## config.mk

```make
export PLATFORM = ihp-sg13g2
export DESIGN_NAME = timer_down
export DESIGN_NICKNAME = d
export VERILOG_FILES = /design/src/rtl/timer_down.sv
export SDC_FILE = /design/constraint.sdc
export NUM_CORES = 1
export LEC_CHECK = 0
export CAP_MARGIN = 20
export CORE_MARGIN = 24
export CORE_UTILIZATION = 45
export CTS_CLUSTER_DIAMETER = 150
export DETAILED_ROUTE_END_ITERATION = 8
export DONT_BUFFER_PORTS = 1
export SYNTH_ARGS = -nofsm -noshare
export SYNTH_HDL_FRONTEND = slang
export SYNTH_SLANG_ARGS = --single-unit
```

## constraint.sdc

```tcl
create_clock -name clk -period 2.2 [get_ports clk]
set_input_delay 0.11 -clock clk [delete_from_list [all_inputs] [get_ports clk]]
set_output_delay 0.11 -clock clk [all_outputs]
set_load 0.05 [all_outputs]
```

## src/rtl/timer_down.sv

```systemverilog
// timer_down: BCD mm:ss countdown timer with load, start/stop control and a
// one-cycle done pulse. The count advances one second per pgt_1Hz enable
// while RUNNING, and the timer returns to IDLE when the count reaches 00:00.
module timer_down (
  input  logic        clk,
  input  logic        reset,
  input  logic        pgt_1Hz,
  input  logic        load,
  input  logic [15:0] d_in,
  input  logic        start,
  input  logic        stop,
  output logic [3:0]  min_tens,
  output logic [3:0]  min_ones,
  output logic [3:0]  sec_tens,
  output logic [3:0]  sec_ones,
  output logic        running,
  output logic        zero,
  output logic        done
);

  typedef enum logic [1:0] {
    IDLE    = 2'd0,
    RUNNING = 2'd1,
    PAUSED  = 2'd2
  } state_t;

  state_t      state_q, state_d;
  logic [15:0] cnt_q, cnt_d;
  logic        done_q, done_d;
  logic [15:0] dec_s;
  logic        dec_zero_s;

  // Limit a single digit to the BCD range.
  function automatic logic [3:0] clamp9(input logic [3:0] d);
    if (d > 4'd9) begin
      return 4'd9;
    end else begin
      return d;
    end
  endfunction

  // Force a raw preset into a legal mm:ss value; seconds tens tops out at 5.
  function automatic logic [15:0] sanitise(input logic [15:0] v);
    logic [3:0] st;
    st = clamp9(v[7:4]);
    if (st > 4'd5) begin
      st = 4'd5;
    end else begin
      st = st;
    end
    return {clamp9(v[15:12]), clamp9(v[11:8]), st, clamp9(v[3:0])};
  endfunction

  // Subtract one second from a legal mm:ss value using a digit borrow chain.
  // Never applied to 00:00, since a zero count cannot be running.
  function automatic logic [15:0] dec_one(input logic [15:0] v);
    logic [3:0] mt, mo, st, so;
    {mt, mo, st, so} = v;
    if (so != 4'd0) begin
      so = so - 4'd1;
    end else begin
      so = 4'd9;
      if (st != 4'd0) begin
        st = st - 4'd1;
      end else begin
        st = 4'd5;
        if (mo != 4'd0) begin
          mo = mo - 4'd1;
        end else begin
          mo = 4'd9;
          mt = mt - 4'd1;
        end
      end
    end
    return {mt, mo, st, so};
  endfunction

  assign dec_s      = dec_one(cnt_q);
  assign dec_zero_s = (dec_s == 16'h0000);

  // Next-state, next-count and done-pulse decision for the control FSM.
  always_comb begin
    state_d = state_q;
    cnt_d   = cnt_q;
    done_d  = 1'b0;
    case (state_q)
      IDLE, PAUSED: begin
        if (load) begin
          // load wins over start and always lands in IDLE
          cnt_d   = sanitise(d_in);
          state_d = IDLE;
        end else if (start && !stop && !zero) begin
          state_d = RUNNING;
        end else begin
          state_d = state_q;
        end
      end
      RUNNING: begin
        if (stop) begin
          // pause holds the digits even if a 1 Hz tick arrives this cycle
          state_d = PAUSED;
        end else if (pgt_1Hz) begin
          cnt_d = dec_s;
          if (dec_zero_s) begin
            state_d = IDLE;
            done_d  = 1'b1;
          end else begin
            state_d = RUNNING;
          end
        end else begin
          state_d = RUNNING;
        end
      end
      default: begin
        state_d = IDLE;
        cnt_d   = 16'h0000;
      end
    endcase
  end

  // State, count and done registers; reset clears everything immediately.
  always_ff @(posedge clk or posedge reset) begin
    if (reset) begin
      state_q <= IDLE;
      cnt_q   <= 16'h0000;
      done_q  <= 1'b0;
    end else begin
      state_q <= state_d;
      cnt_q   <= cnt_d;
      done_q  <= done_d;
    end
  end

  assign {min_tens, min_ones, sec_tens, sec_ones} = cnt_q;
  assign running = (state_q == RUNNING);
  assign zero    = (cnt_q == 16'h0000);
  assign done    = done_q;

endmodule

```

==> results of run 1 <==
per-layer routing:
layer	track usage, %	up-vias	routed length (microns)
Metal5	0	-	0
Metal1	-	604	-
Metal2	12.80	536	2566
Metal3	8.916	33	2445
Metal4	0	0	122
cell families (layout without fill, tap and decap cells):
| family | count (synthesis) | in the layout | share of synthesized area [%] |
|---|---|---|---|
| AOI/OAI and AO/OA | 60 | 60 | 26.00 |
| DFF | 19 | 19 | 41.58 |
| buffers and inverters | 18 | 27 | 5.593 |
| and+or+nand+nor | 65 | 65 | 26.83 |
worst paths after layout:
path	cells past startpoint	endpoint	from	slack [ps]
setup / recovery	4	zero	cnt_q[0]$_DFFE_PP0P_	480
hold / removal	2	state_q[1]$_DFFE_PP0P_	stop	20
setup reg to reg	5	state_q[0]$_DFFE_PP0P_	cnt_q[0]$_DFFE_PP0P_	740
hold reg to reg	3	state_q[1]$_DFFE_PP0P_	state_q[1]$_DFFE_PP0P_	380
max in group asynchronous	2	cnt_q[5]$_DFFE_PP0P_	reset	1760
min in group asynchronous	1	cnt_q[3]$_DFFE_PP0P_	reset	140
power groups by stage:
stage          Clock, uW  Combinational (uW)  Sequential [uW]
2_1_floorplan          0                 136              656
3_3_place_gp           0                 155              677
3_5_place_dp           0                 159              678
4_1_cts              165                 160              674
5_1_grt              180                 183              681
6_report             160                 161              669
through the flow:
stage,worst slack [ps],area [sq um],power [uW]
after global placement,737.9,2246,832.2
after detailed placement,688.6,2246,837.2
after floorplan,580.1,2239,791.3
final,480.7,2324,990.6
after global routing,352.7,2324,1045
after CTS,466.1,2324,998.8
final cells by class:
cell class | instances | share of cell area (%)
Clock buffer | 5 | 3.123
Clock inverter | 1 | 0.2342
Sequential cell | 19 | 40.05
Multi-Input combinational cell | 125 | 50.90
Inverter | 11 | 2.576
Timing Repair Buffer | 10 | 3.123
worst max-delay path, delay by kind of cell (launching register included):
kind	cells	cell delay [ps]
and+or+nand+nor	3	810
buffers and inverters	1	270
DFF	1	350
cells in the final DEF (no fill, tap or decap), drive strengths merged, types with 6 or more instances in the layout:
master / n
a21oi: 10
a22oi: 10
buf: 15
dfrbpq: 19
inv: 12
nand2: 6
nand2b: 7
nor2: 20
nor2b: 6
nor3: 7
nor4: 6
o21ai: 36
state kept, by name, summed over array words and instances, names as in the netlist:
name,count
cnt_q,16
done,1
state_q,2
==> results.md, run 1 <==
STA:
- The max-fanout violation count is 0.
- The relative max-transition margin is 86.39%.
- Across the routed clock network, the largest skew measured is 3.839 ps.
- The transition time at the pin with the least slew margin is 341.3 ps.
- The post-route setup TNS is 0 ps.
- The final number of max-transition violations is 0.
- The final hold slack is 24.02 ps.
- The timing-limited maximum frequency is 581.6 MHz.
- The final count of hold timing violations is 0.
- The final-report setup violation count is 0.
- Setup repair after global routing left no endpoint under its margin.
- The post-layout minimum cycle time is 1719 ps.
- The final critical path takes up 78.15% of the cycle.

Floorplanning:
- The floorplan step defined a core boundary enclosing 4768 sq um.
- The flow inserted 0 tap cells.
- The die is 118.5 microns tall.
- The floorplan die area is 14050 sq um.
- The effective utilization at floorplan is 46.96%.
- The x dimension of the die is 118.5 microns.
- The I/O pin count is 41.
- The number of rows created at floorplan is 18.

Clock tree:
- The number of buffers inserted by post-CTS setup repair is 0.
- For this design, the sink count on the clock tree is 19.
- The later-pin clock latency in the skew report is 190 ps.
- The H-tree generated during clock tree synthesis spans 2 levels.
- Clock-pin slew was measured on the worst setup and hold paths at 40 ps.
- The root buffer cell chosen for the clock tree is buf_4.
- The number of buffers added by the clock tree synthesis step is 5.
- TritonCTS built the clock tree.
- The clock passes through at most 2 buffers.
- After clock tree synthesis, the repair step resized 0 gates.
- For this design, the CTS-stage hold fixing added 0 buffers.

Setup path:
- Walking the worst path, the cells encountered are or4_1 > or2_2 > nor4_2 > buf_1.
- The delay of the slowest cell on the worst path is 370 ps.
- Data arrives at the worst endpoint at 1610 ps.
- The worst endpoint required time is 2090 ps.
- Among all stages on the critical path, the largest delay is contributed by or4_1.
- In this run the worst path has a maximum fanout of 8.
- The path type of the worst setup path is flop to output pin.
- The capturing element type of the critical path is an output pin.
- STA classifies the critical path startpoint as a flop.

Logic synthesis:
- Ranked by total cell area, the synthesized netlist is headed by dfrbpq_1 42%, o21ai_1 15%, nor2_1 6.5%.
- The mean post-synth cell area is 13.82 sq um.
- Synthesis produced a netlist whose cell count is 162.
- The sequential share of the synthesized area is 41.58%.
- Among all flip-flop cells after synthesis, the most frequent one is dfrbpq_1.
- When the netlist entered floorplanning its net count stood at 184.
- The unique cell type count in the Yosys netlist is 26.
- For this run, the number of Yosys warnings is 1.
- dfrbpq_1 takes more of the synthesized area than any other cell.
- The area share of the leading cell type in the synthesized netlist is 41.58%.
- After synthesis the netlist holds a flip-flop and latch count of 19.
- The post-synthesis instance area is 2239 sq um.
- In the synthesized netlist, the cells that appear most often are 36 x o21ai_1, 20 x nor2_1, 19 x dfrbpq_1.
- Yosys instantiated no cell more often than o21ai_1.

Power and ir drop:
- In this run the static leakage power is 0.1576 uW.
- The total power divided by cell area is 426.2 nW/um^2.
- The part of the power in combinational logic is 16.3%.
- The clock group share of total power is 16.2%.
- The internal power of the cells is 681.1 uW.
- The worst ir drop on vdd is 2.783 mV.
- The sequential power share is 67.6%.
- The analysis attributes to net switching a power of 309.4 uW.
- Net switching is 31.24% of the power.

Finish:
- The footprint of the flip-flops and latches is 930.8 sq um.
- The share of cells above drive strength 1 is 6.433%.
- For this run, the post-layout net count is 194.
- The total area of multi-input combinational cells is 1183 sq um.
- The count of fill cells added during filler insertion is 308.
- The number of antenna cells inserted is 0.
- Once layout is complete, the cells apart from fillers number 171.
- Relative to the synthesized area, the layout overhead comes to 3.809%.
- Cells fill 48.74% of the core in the end.

Routing:
- In the routed layout, each cell is associated on average with a via count of 6.860.
- The remaining design rule violation count is 0.
- The first detailed-routing pass ran for 4 iterations.
- The final route contains 1173 vias.
- The violation count after the first detailed-routing iteration is 73.
- The detail-routed net length per standard cell is 30.02 microns.
- Wires add up to 5133 microns.
- The post-detailed-route count of antenna-violating nets is 0.

GRT:
- The overall routing resource usage is 5.320%.
- Entering global routing, the biggest net connects 9 pins.
- The initial antenna violation count is 0.
- The first global-routing pass estimated 8078 microns of wire.
- The via count of the first global-routing pass is 1211.
- The remaining global-route overflow is 0.

Placed design:
- The last weighted congestion value of the routability-driven placer is 0.5478.
- The detailed placement HPWL is 4174 microns.
- Input and output buffers added on the ports amount to 0.
- The number of instances in the placed design is 165.

Min path:
- The path class of the tightest hold or removal check is input pin to flop.

Run status:
- The flow ran to the end, and the final reports show no timing, DRC or antenna violations.

Flow run:
- Across the run, the number of max-cap violations was 0.
Note: power is estimated with default switching activity, not from simulation.
==> run 2: changes to the inputs <==
- clock period: 2.2 -> 1.4 ns (I/O delays scaled with it)
==> results.md, run 2 (same netlist as run 1, synthesis figures left out) <==
Run status:
- Outcome: completed (unchanged).

Clock tree:
- The later-pin clock latency in the skew report is 190 ps (about the same).
- The maximum count of clock buffers along a single path is 2 (unchanged).
- The clock transition at the register clock pins on the worst setup and hold paths after CTS is 40 ps (about the same).
- The number of buffers inserted by post-CTS setup repair came to 0 (unchanged).
- The clock tree from TritonCTS was done (unchanged).
- The clock sink count was 19 (unchanged).
- The maximum level of the CTS H-tree was 2 (unchanged).
- The number of buffers added by the clock tree synthesis step is 5 (unchanged).
- The clock tree root buffer cell is buf_4 (unchanged).

STA:
- The largest clock skew in the final design is 5.855 ps (was 3.839 ps).
- The final period utilization is 91.67%.
- Setup repair after global routing missed its margin: false (unchanged).
- The post-layout minimum cycle time is 1283 ps.
- The final-report setup violation count came to 0 (unchanged).
- The final number of max-transition violations is 0 (unchanged).
- Based on the critical path, the design can be clocked at up to 779.2 MHz.
- The final count of hold timing violations is 0 (unchanged).
- The max-fanout violation count is 0 (unchanged).
- The post-route setup TNS was 0 ps (unchanged).
- The slack of the critical path is 116.6 ps (was 480.7 ps).
- The transition time at the pin with the least slew margin was 336.1 ps (was 341.3 ps).
- The relative max-transition margin is 86.59% (was 86.39%).

Routing:
- The violation count after the first detailed-routing iteration came to 83 (was 73).
- The total iterations of the first detailed-routing run was 4 (unchanged).
- The detail-routed net length per standard cell is 28.57 microns (was 30.02 microns).
- The remaining design rule violation count is 0 (unchanged).
- The average vias per placed instance is 6.536 (was 6.860).
- The total wire length after detailed routing was 5486 microns (was 5133 microns).
- The via count is 1255 (was 1173).
- The post-detailed-route count of antenna-violating nets is 0 (unchanged).

Floorplanning:
- The chip height is 118.5 microns (unchanged).
- The core footprint is 4768 sq um (unchanged).
- The x dimension of the die is 118.5 microns (unchanged).
- The number of rows created at floorplan is 18 (unchanged).
- The number of tap cells inserted is 0 (unchanged).
- The I/O pin count is 41 (unchanged).
- The effective utilization at floorplan is 46.96% (unchanged).
- The floorplan die area is 14050 sq um (unchanged).

Setup path:
- The type of element launching the critical path is a flop (unchanged).
- The largest fanout of any net on the critical path is 5 (was 8).
- The delay of the slowest cell on the worst path is 260 ps (was 370 ps).
- Cells traversed along the worst timing path: or4_2 > or2_2 > nor4_2 > buf_2 (was or4_1 > or2_2 > nor4_2 > buf_1).
- The worst endpoint required time is 1330 ps (was 2090 ps).
- The path type of the worst setup path was flop to output pin (unchanged).
- The worst-path cell with the longest stage delay was or4_2 (was or4_1).
- The signal arrival time at the worst endpoint is 1210 ps (was 1610 ps).
- The capturing element type of the critical path is an output pin (unchanged).
- The length in cells of the worst reg-to-reg path was 6 (was 5).

Placed design:
- The number of instances in the placed design is 183 (was 165).
- The last weighted congestion value of the routability-driven placer was 0.5441 (was 0.5478).
- The quantity of I/O buffers inserted on ports is 0 (unchanged).
- The post-place setup slack is 209.7 ps (was 688.6 ps).
- The detailed placement HPWL is 4530 microns (was 4174 microns).

GRT:
- The maximum number of pins on one net before global-route repair came to 9 (unchanged).
- The wire length of the first global-routing pass is 8452 microns (was 8078 microns).
- The overall routing resource usage is 5.532% (was 5.320%).
- The via count of the first global-routing pass is 1295 (was 1211).
- The initial antenna violation count came to 0 (unchanged).
- The remaining global-route overflow came to 0 (unchanged).

Power and ir drop:
- The static leakage is 0.1478 uW (was 0.1576 uW).
- The total chip power is 1636 uW (was 990.6 uW).
- The worst ir drop on vdd came to 3.357 mV (was 2.783 mV).
- The total power divided by cell area was 654.2 nW/um^2 (was 426.2 nW/um^2).

Finish:
- The share of cells above drive strength 1 is 9.896% (was 6.433%).
- Most used cells in the layout excluding fill and tap cells: 36 x o21ai_1, 29 x buf_1, 20 x nor2_1, 12 x inv_1, 12 x dfrbpq_1 (was 36 x o21ai_1, 20 x nor2_1, 19 x dfrbpq_1, 12 x inv_1).
- The number of nets in the final layout was 213 (was 194).
- The final cell utilization of the core is 52.44% (was 48.74%).
- The number of antenna cells inserted is 0 (unchanged).
- The most flop-heavy register is cnt_q (unchanged).
- The area added between synthesis and finish is 11.67% (was 3.809%).
- The most frequent standard cell in the layout excluding fill and tap cells is o21ai_1 (unchanged).
- The final cell count without fillers is 192 (was 171).
- The number of flip-flops under the largest register name is 16 (unchanged).

Min path:
- The instance count along the most critical hold path came to 2 (unchanged).
- The type of the most critical hold path is input pin to flop (unchanged).

Flow run:
- The number of violations of the max-capacitance limit is 0 (unchanged).
run 2: metrics by stage:
step           instance area [sq um]  hold slack [ps]
2_1_floorplan                   2252            168.9
3_3_place_gp                    2390            175.8
3_5_place_dp                    2390            174.5
4_1_cts                         2498            6.801
5_1_grt                         2500            4.047
6_report                        2500            9.713
run 2: metal layers:
metal	wire length, microns	share of wire [%]	track usage, %
Metal2	2842	52	13.67
Metal3	2527	46	8.916
Metal4	116	2.1	0.1010
Metal5	0	0	0
run 2: worst paths after layout:
kind | start | end | slack (ps)
worst max-delay path | cnt_q[4]$_DFFE_PP0P_ | zero | 120
worst min-delay path | stop | state_q[0]$_DFFE_PP0P_ | 10
worst max register to register | cnt_q[0]$_DFFE_PP0P_ | cnt_q[11]$_DFFE_PP0P_ | 200
worst min register to register | state_q[1]$_DFFE_PP0P_ | state_q[1]$_DFFE_PP0P_ | 390
max in group asynchronous | reset | cnt_q[8]$_DFFE_PP0P_ | 980
min in group asynchronous | reset | cnt_q[3]$_DFFE_PP0P_ | 130
run 2: timing repair:
item	in CTS	in global routing
gates resized for setup	0	1
hold buffers	1	0
endpoints found under the hold margin	1	0
setup endpoints to repair	0	1
run 2: final cells by class:
class | instances | area (sq um)
flip-flops and latches | 19 | 943.5
clock inverters | 1 | 5.443
multi-input cells | 125 | 1183
clock buffers | 7 | 87.09
inverters | 11 | 59.88
fillers | 298 | 2268
repair buffers | 29 | 221.4
run 2: power breakdown:
part	total (uW)	switching [uW]	internal, uW
clock network	280	131	149
registers	884	36.2	848
logic	471	347	125
total	1640	514	1120
run 2: worst max-delay path, delay by kind of cell (launching register included):
family                 cells  cell delay [ps]
AND/OR/NAND/NOR            3              630
buffers and inverters      1              210
flip-flops                 1              190
==> run 3: changes to the inputs <==
- CORE_ASPECT_RATIO: not set -> 1.2
==> results.md, run 3 (same netlist as run 1, synthesis figures left out) <==
Run status:
- Outcome: completed (unchanged).

STA:
- The transition time at the pin with the least slew margin came to 331.8 ps (was 336.1 ps).
- The post-route setup TNS is 0 ps (unchanged).
- The largest clock skew in the final design came to 4.749 ps (was 5.855 ps).
- The final count of hold timing violations is 0 (unchanged).
- The final number of max-transition violations is 0 (unchanged).
- The final hold slack is 13.68 ps (was 9.713 ps).
- The final-report setup violation count is 0 (unchanged).
- The relative max-transition margin is 86.77% (was 86.59%).
- Setup repair after global routing missed its margin: false (unchanged).
- The max-fanout violation count is 0 (unchanged).
- The post-layout minimum cycle time is 1246 ps (was 1283 ps).
- The final period utilization was 89.03% (was 91.67%).
- The timing-limited maximum frequency was 802.3 MHz (was 779.2 MHz).

Min path:
- The type of the most critical hold path was input pin to flop (unchanged).
- The origin of the worst min-delay path is stop (unchanged).

Clock tree:
- The clock transition at the register clock pins on the worst setup and hold paths after CTS is 40 ps (about the same).
- The clock tree root buffer cell is buf_4 (unchanged).
- The clock tree from TritonCTS is done (unchanged).
- The maximum level of the CTS H-tree was 2 (unchanged).
- The clock sink count is 19 (unchanged).
- The number of buffers added by the clock tree synthesis step came to 5 (unchanged).
- The later-pin clock latency in the skew report was 190 ps (about the same).
- The maximum count of clock buffers along a single path was 2 (unchanged).

Setup path:
- The type of element launching the critical path is a flop (unchanged).
- The delay of the slowest cell on the worst path is 260 ps (about the same).
- Cells traversed along the worst timing path: or4_2 > or2_2 > nor4_2 > buf_4 (was or4_2 > or2_2 > nor4_2 > buf_2).
- The family with the most delay on the worst path is simple AND/OR/NAND/NOR gates (unchanged).
- The worst-path cell with the longest stage delay is or4_2 (unchanged).
- The minimum setup slack among reg-to-reg paths is 210 ps (was 200 ps).
- The path type of the worst setup path is flop to output pin (unchanged).
- The worst endpoint required time is 1330 ps (about the same).
- The largest fanout of any net on the critical path was 5 (unchanged).
- The count of buffering cells on the critical path with inverters included was 1 (unchanged).
- The startpoint of the worst-slack reg-to-reg timing path is cnt_q[5]$_DFFE_PP0P_ (was cnt_q[0]$_DFFE_PP0P_).
- The signal arrival time at the worst endpoint is 1180 ps (was 1210 ps).
- The capturing element type of the critical path is an output pin (unchanged).
- The launching element of the worst setup path is cnt_q[5]$_DFFE_PP0P_ (was cnt_q[4]$_DFFE_PP0P_).

Finish:
- The final design area excluding fillers is 2515 sq um (was 2500 sq um).
- The most flop-heavy register is cnt_q (unchanged).
- The final cell count without fillers came to 193 (was 192).
- The footprint of the flip-flops and latches is 943.5 sq um (unchanged).
- Most used cells in the layout excluding fill and tap cells: 36 x o21ai_1, 29 x buf_1, 20 x nor2_1, 12 x inv_1, 12 x dfrbpq_1 (unchanged).
- The most frequent standard cell in the layout excluding fill and tap cells is o21ai_1 (unchanged).
- The count of fill cells added during filler insertion is 282 (was 298).
- The number of flip-flops under the largest register name was 16 (unchanged).
- The total area of multi-input combinational cells is 1183 sq um (unchanged).
- The number of antenna cells inserted is 0 (unchanged).
- The share of cells above drive strength 1 was 10.36% (was 9.896%).
- The number of nets in the final layout is 214 (was 213).
- The area added between synthesis and finish is 12.32% (was 11.67%).

Routing:
- The detail-routed net length per standard cell came to 28.06 microns (was 28.57 microns).
- The total iterations of the first detailed-routing run came to 4 (unchanged).
- The total wire length after detailed routing is 5415 microns (was 5486 microns).
- The via count was 1292 (was 1255).
- The Metal3 wire length came to 2461 microns (was 2527 microns).
- The wire length on Metal4 came to 181 microns (was 116 microns).
- The violation count after the first detailed-routing iteration is 120 (was 83).
- The remaining design rule violation count is 0 (unchanged).
- The post-detailed-route count of antenna-violating nets was 0 (unchanged).
- The average vias per placed instance was 6.694 (was 6.536).
- The length of routed wiring on Metal2 is 2772 microns (was 2842 microns).

GRT:
- The layer with the highest usage after global routing is Metal2 (unchanged).
- The overall routing resource usage came to 5.543% (was 5.532%).
- The fraction of Metal4 tracks used by global routing was 0.03353% (was 0.1010%).
- The global routing usage on Metal3 came to 8.627% (was 8.916%).
- The remaining global-route overflow was 0 (unchanged).
- The maximum number of pins on one net before global-route repair is 9 (unchanged).
- The Metal2 track demand over resource in global routing was 14.12% (was 13.67%).
- The wire length of the first global-routing pass came to 8445 microns (was 8452 microns).
- The initial antenna violation count is 0 (unchanged).
- The via count of the first global-routing pass is 1288 (was 1295).

Placed design:
- The last weighted congestion value of the routability-driven placer came to 0.5270 (was 0.5441).
- The detailed placement HPWL came to 4468 microns (was 4530 microns).
- The quantity of I/O buffers inserted on ports is 0 (unchanged).
- The number of instances in the placed design came to 182 (was 183).
- The total cell area at the placement stage came to 2384 sq um (was 2390 sq um).

Floorplanning:
- The x dimension of the die was 112.4 microns (was 118.5 microns).
- The effective utilization at floorplan was 48.47% (was 46.96%).
- The number of tap cells inserted is 0 (unchanged).
- The core footprint is 4619 sq um (was 4768 sq um).
- The floorplan die area came to 14080 sq um (was 14050 sq um).
- The number of rows created at floorplan is 19 (was 18).
- The chip height is 125.3 microns (was 118.5 microns).
- The I/O pin count is 41 (unchanged).

Power and ir drop:
- The worst ir drop on vdd was 2.781 mV (was 3.357 mV).
- The internal power of the cells is 1122 uW (about the same).
- The clock group share of total power is 17.0% (was 17.1%).
- The part of the power in combinational logic is 28.8% (about the same).
- The net switching power is 510.7 uW (was 513.6 uW).
- The sequential power share came to 54.1% (was 54.0%).
- The static leakage is 0.1395 uW (was 0.1478 uW).
- The net switching fraction of the power came to 31.28% (was 31.40%).
- The total power divided by cell area came to 649.2 nW/um^2 (was 654.2 nW/um^2).

Flow run:
- The number of violations of the max-capacitance limit is 0 (unchanged).
[run 3: power groups by stage]
stage / logic (uW) / registers, uW / clock network, uW
final: 471 / 884 / 278
after global routing: 523 / 890 / 313
after CTS: 475 / 885 / 285
after detailed placement: 472 / 894 / 0
after global placement: 464 / 891 / 0
after floorplan: 213 / 1040 / 0
[run 3: path summary, 6_finish.rpt]
| check | endpoint | cells after the start |
|---|---|---|
| max in group asynchronous | cnt_q[8]$_DFFE_PP0P_ | 2 |
| min in group asynchronous | cnt_q[0]$_DFFE_PP0P_ | 1 |
| hold / removal | state_q[0]$_DFFE_PP0P_ | 2 |
| setup reg to reg | state_q[0]$_DFFE_PP0P_ | 6 |
| setup / recovery | zero | 4 |
| hold reg to reg | state_q[1]$_DFFE_PP0P_ | 3 |
[run 3: per-layer routing]
metal   share of wire, %  up-vias
Metal4               3.3        0
Metal2                51      607
Metal1                 -      648
Metal5                 0        -
Metal3                45       37
[run 3: what timing repair did]
| action | in CTS | in global routing |
|---|---|---|
| setup buffers | 0 | 2 |
| gates resized for setup | 0 | 2 |
| endpoints found under the setup margin | 0 | 1 |
| hold endpoints to repair | 1 | 0 |
| hold buffers | 1 | 0 |
[run 3: area by class of cell]
type / instances / area share, %
clock buffers: 7 / 3.463
clock inverters: 1 / 0.2165
inverters: 11 / 2.381
multi-input cells: 125 / 47.04
flip-flops and latches: 19 / 37.52
repair buffers: 30 / 9.380
[run 3: metrics by stage]
stage	util [%]	setup slack, ps	power [uW]
5_1_grt	54.44	67.59	1726
2_1_floorplan	-	-96.47	1253
6_report	54.44	153.6	1633
4_1_cts	53.97	56.48	1646
3_5_place_dp	51.61	239.3	1365
3_3_place_gp	51.61	225.9	1355
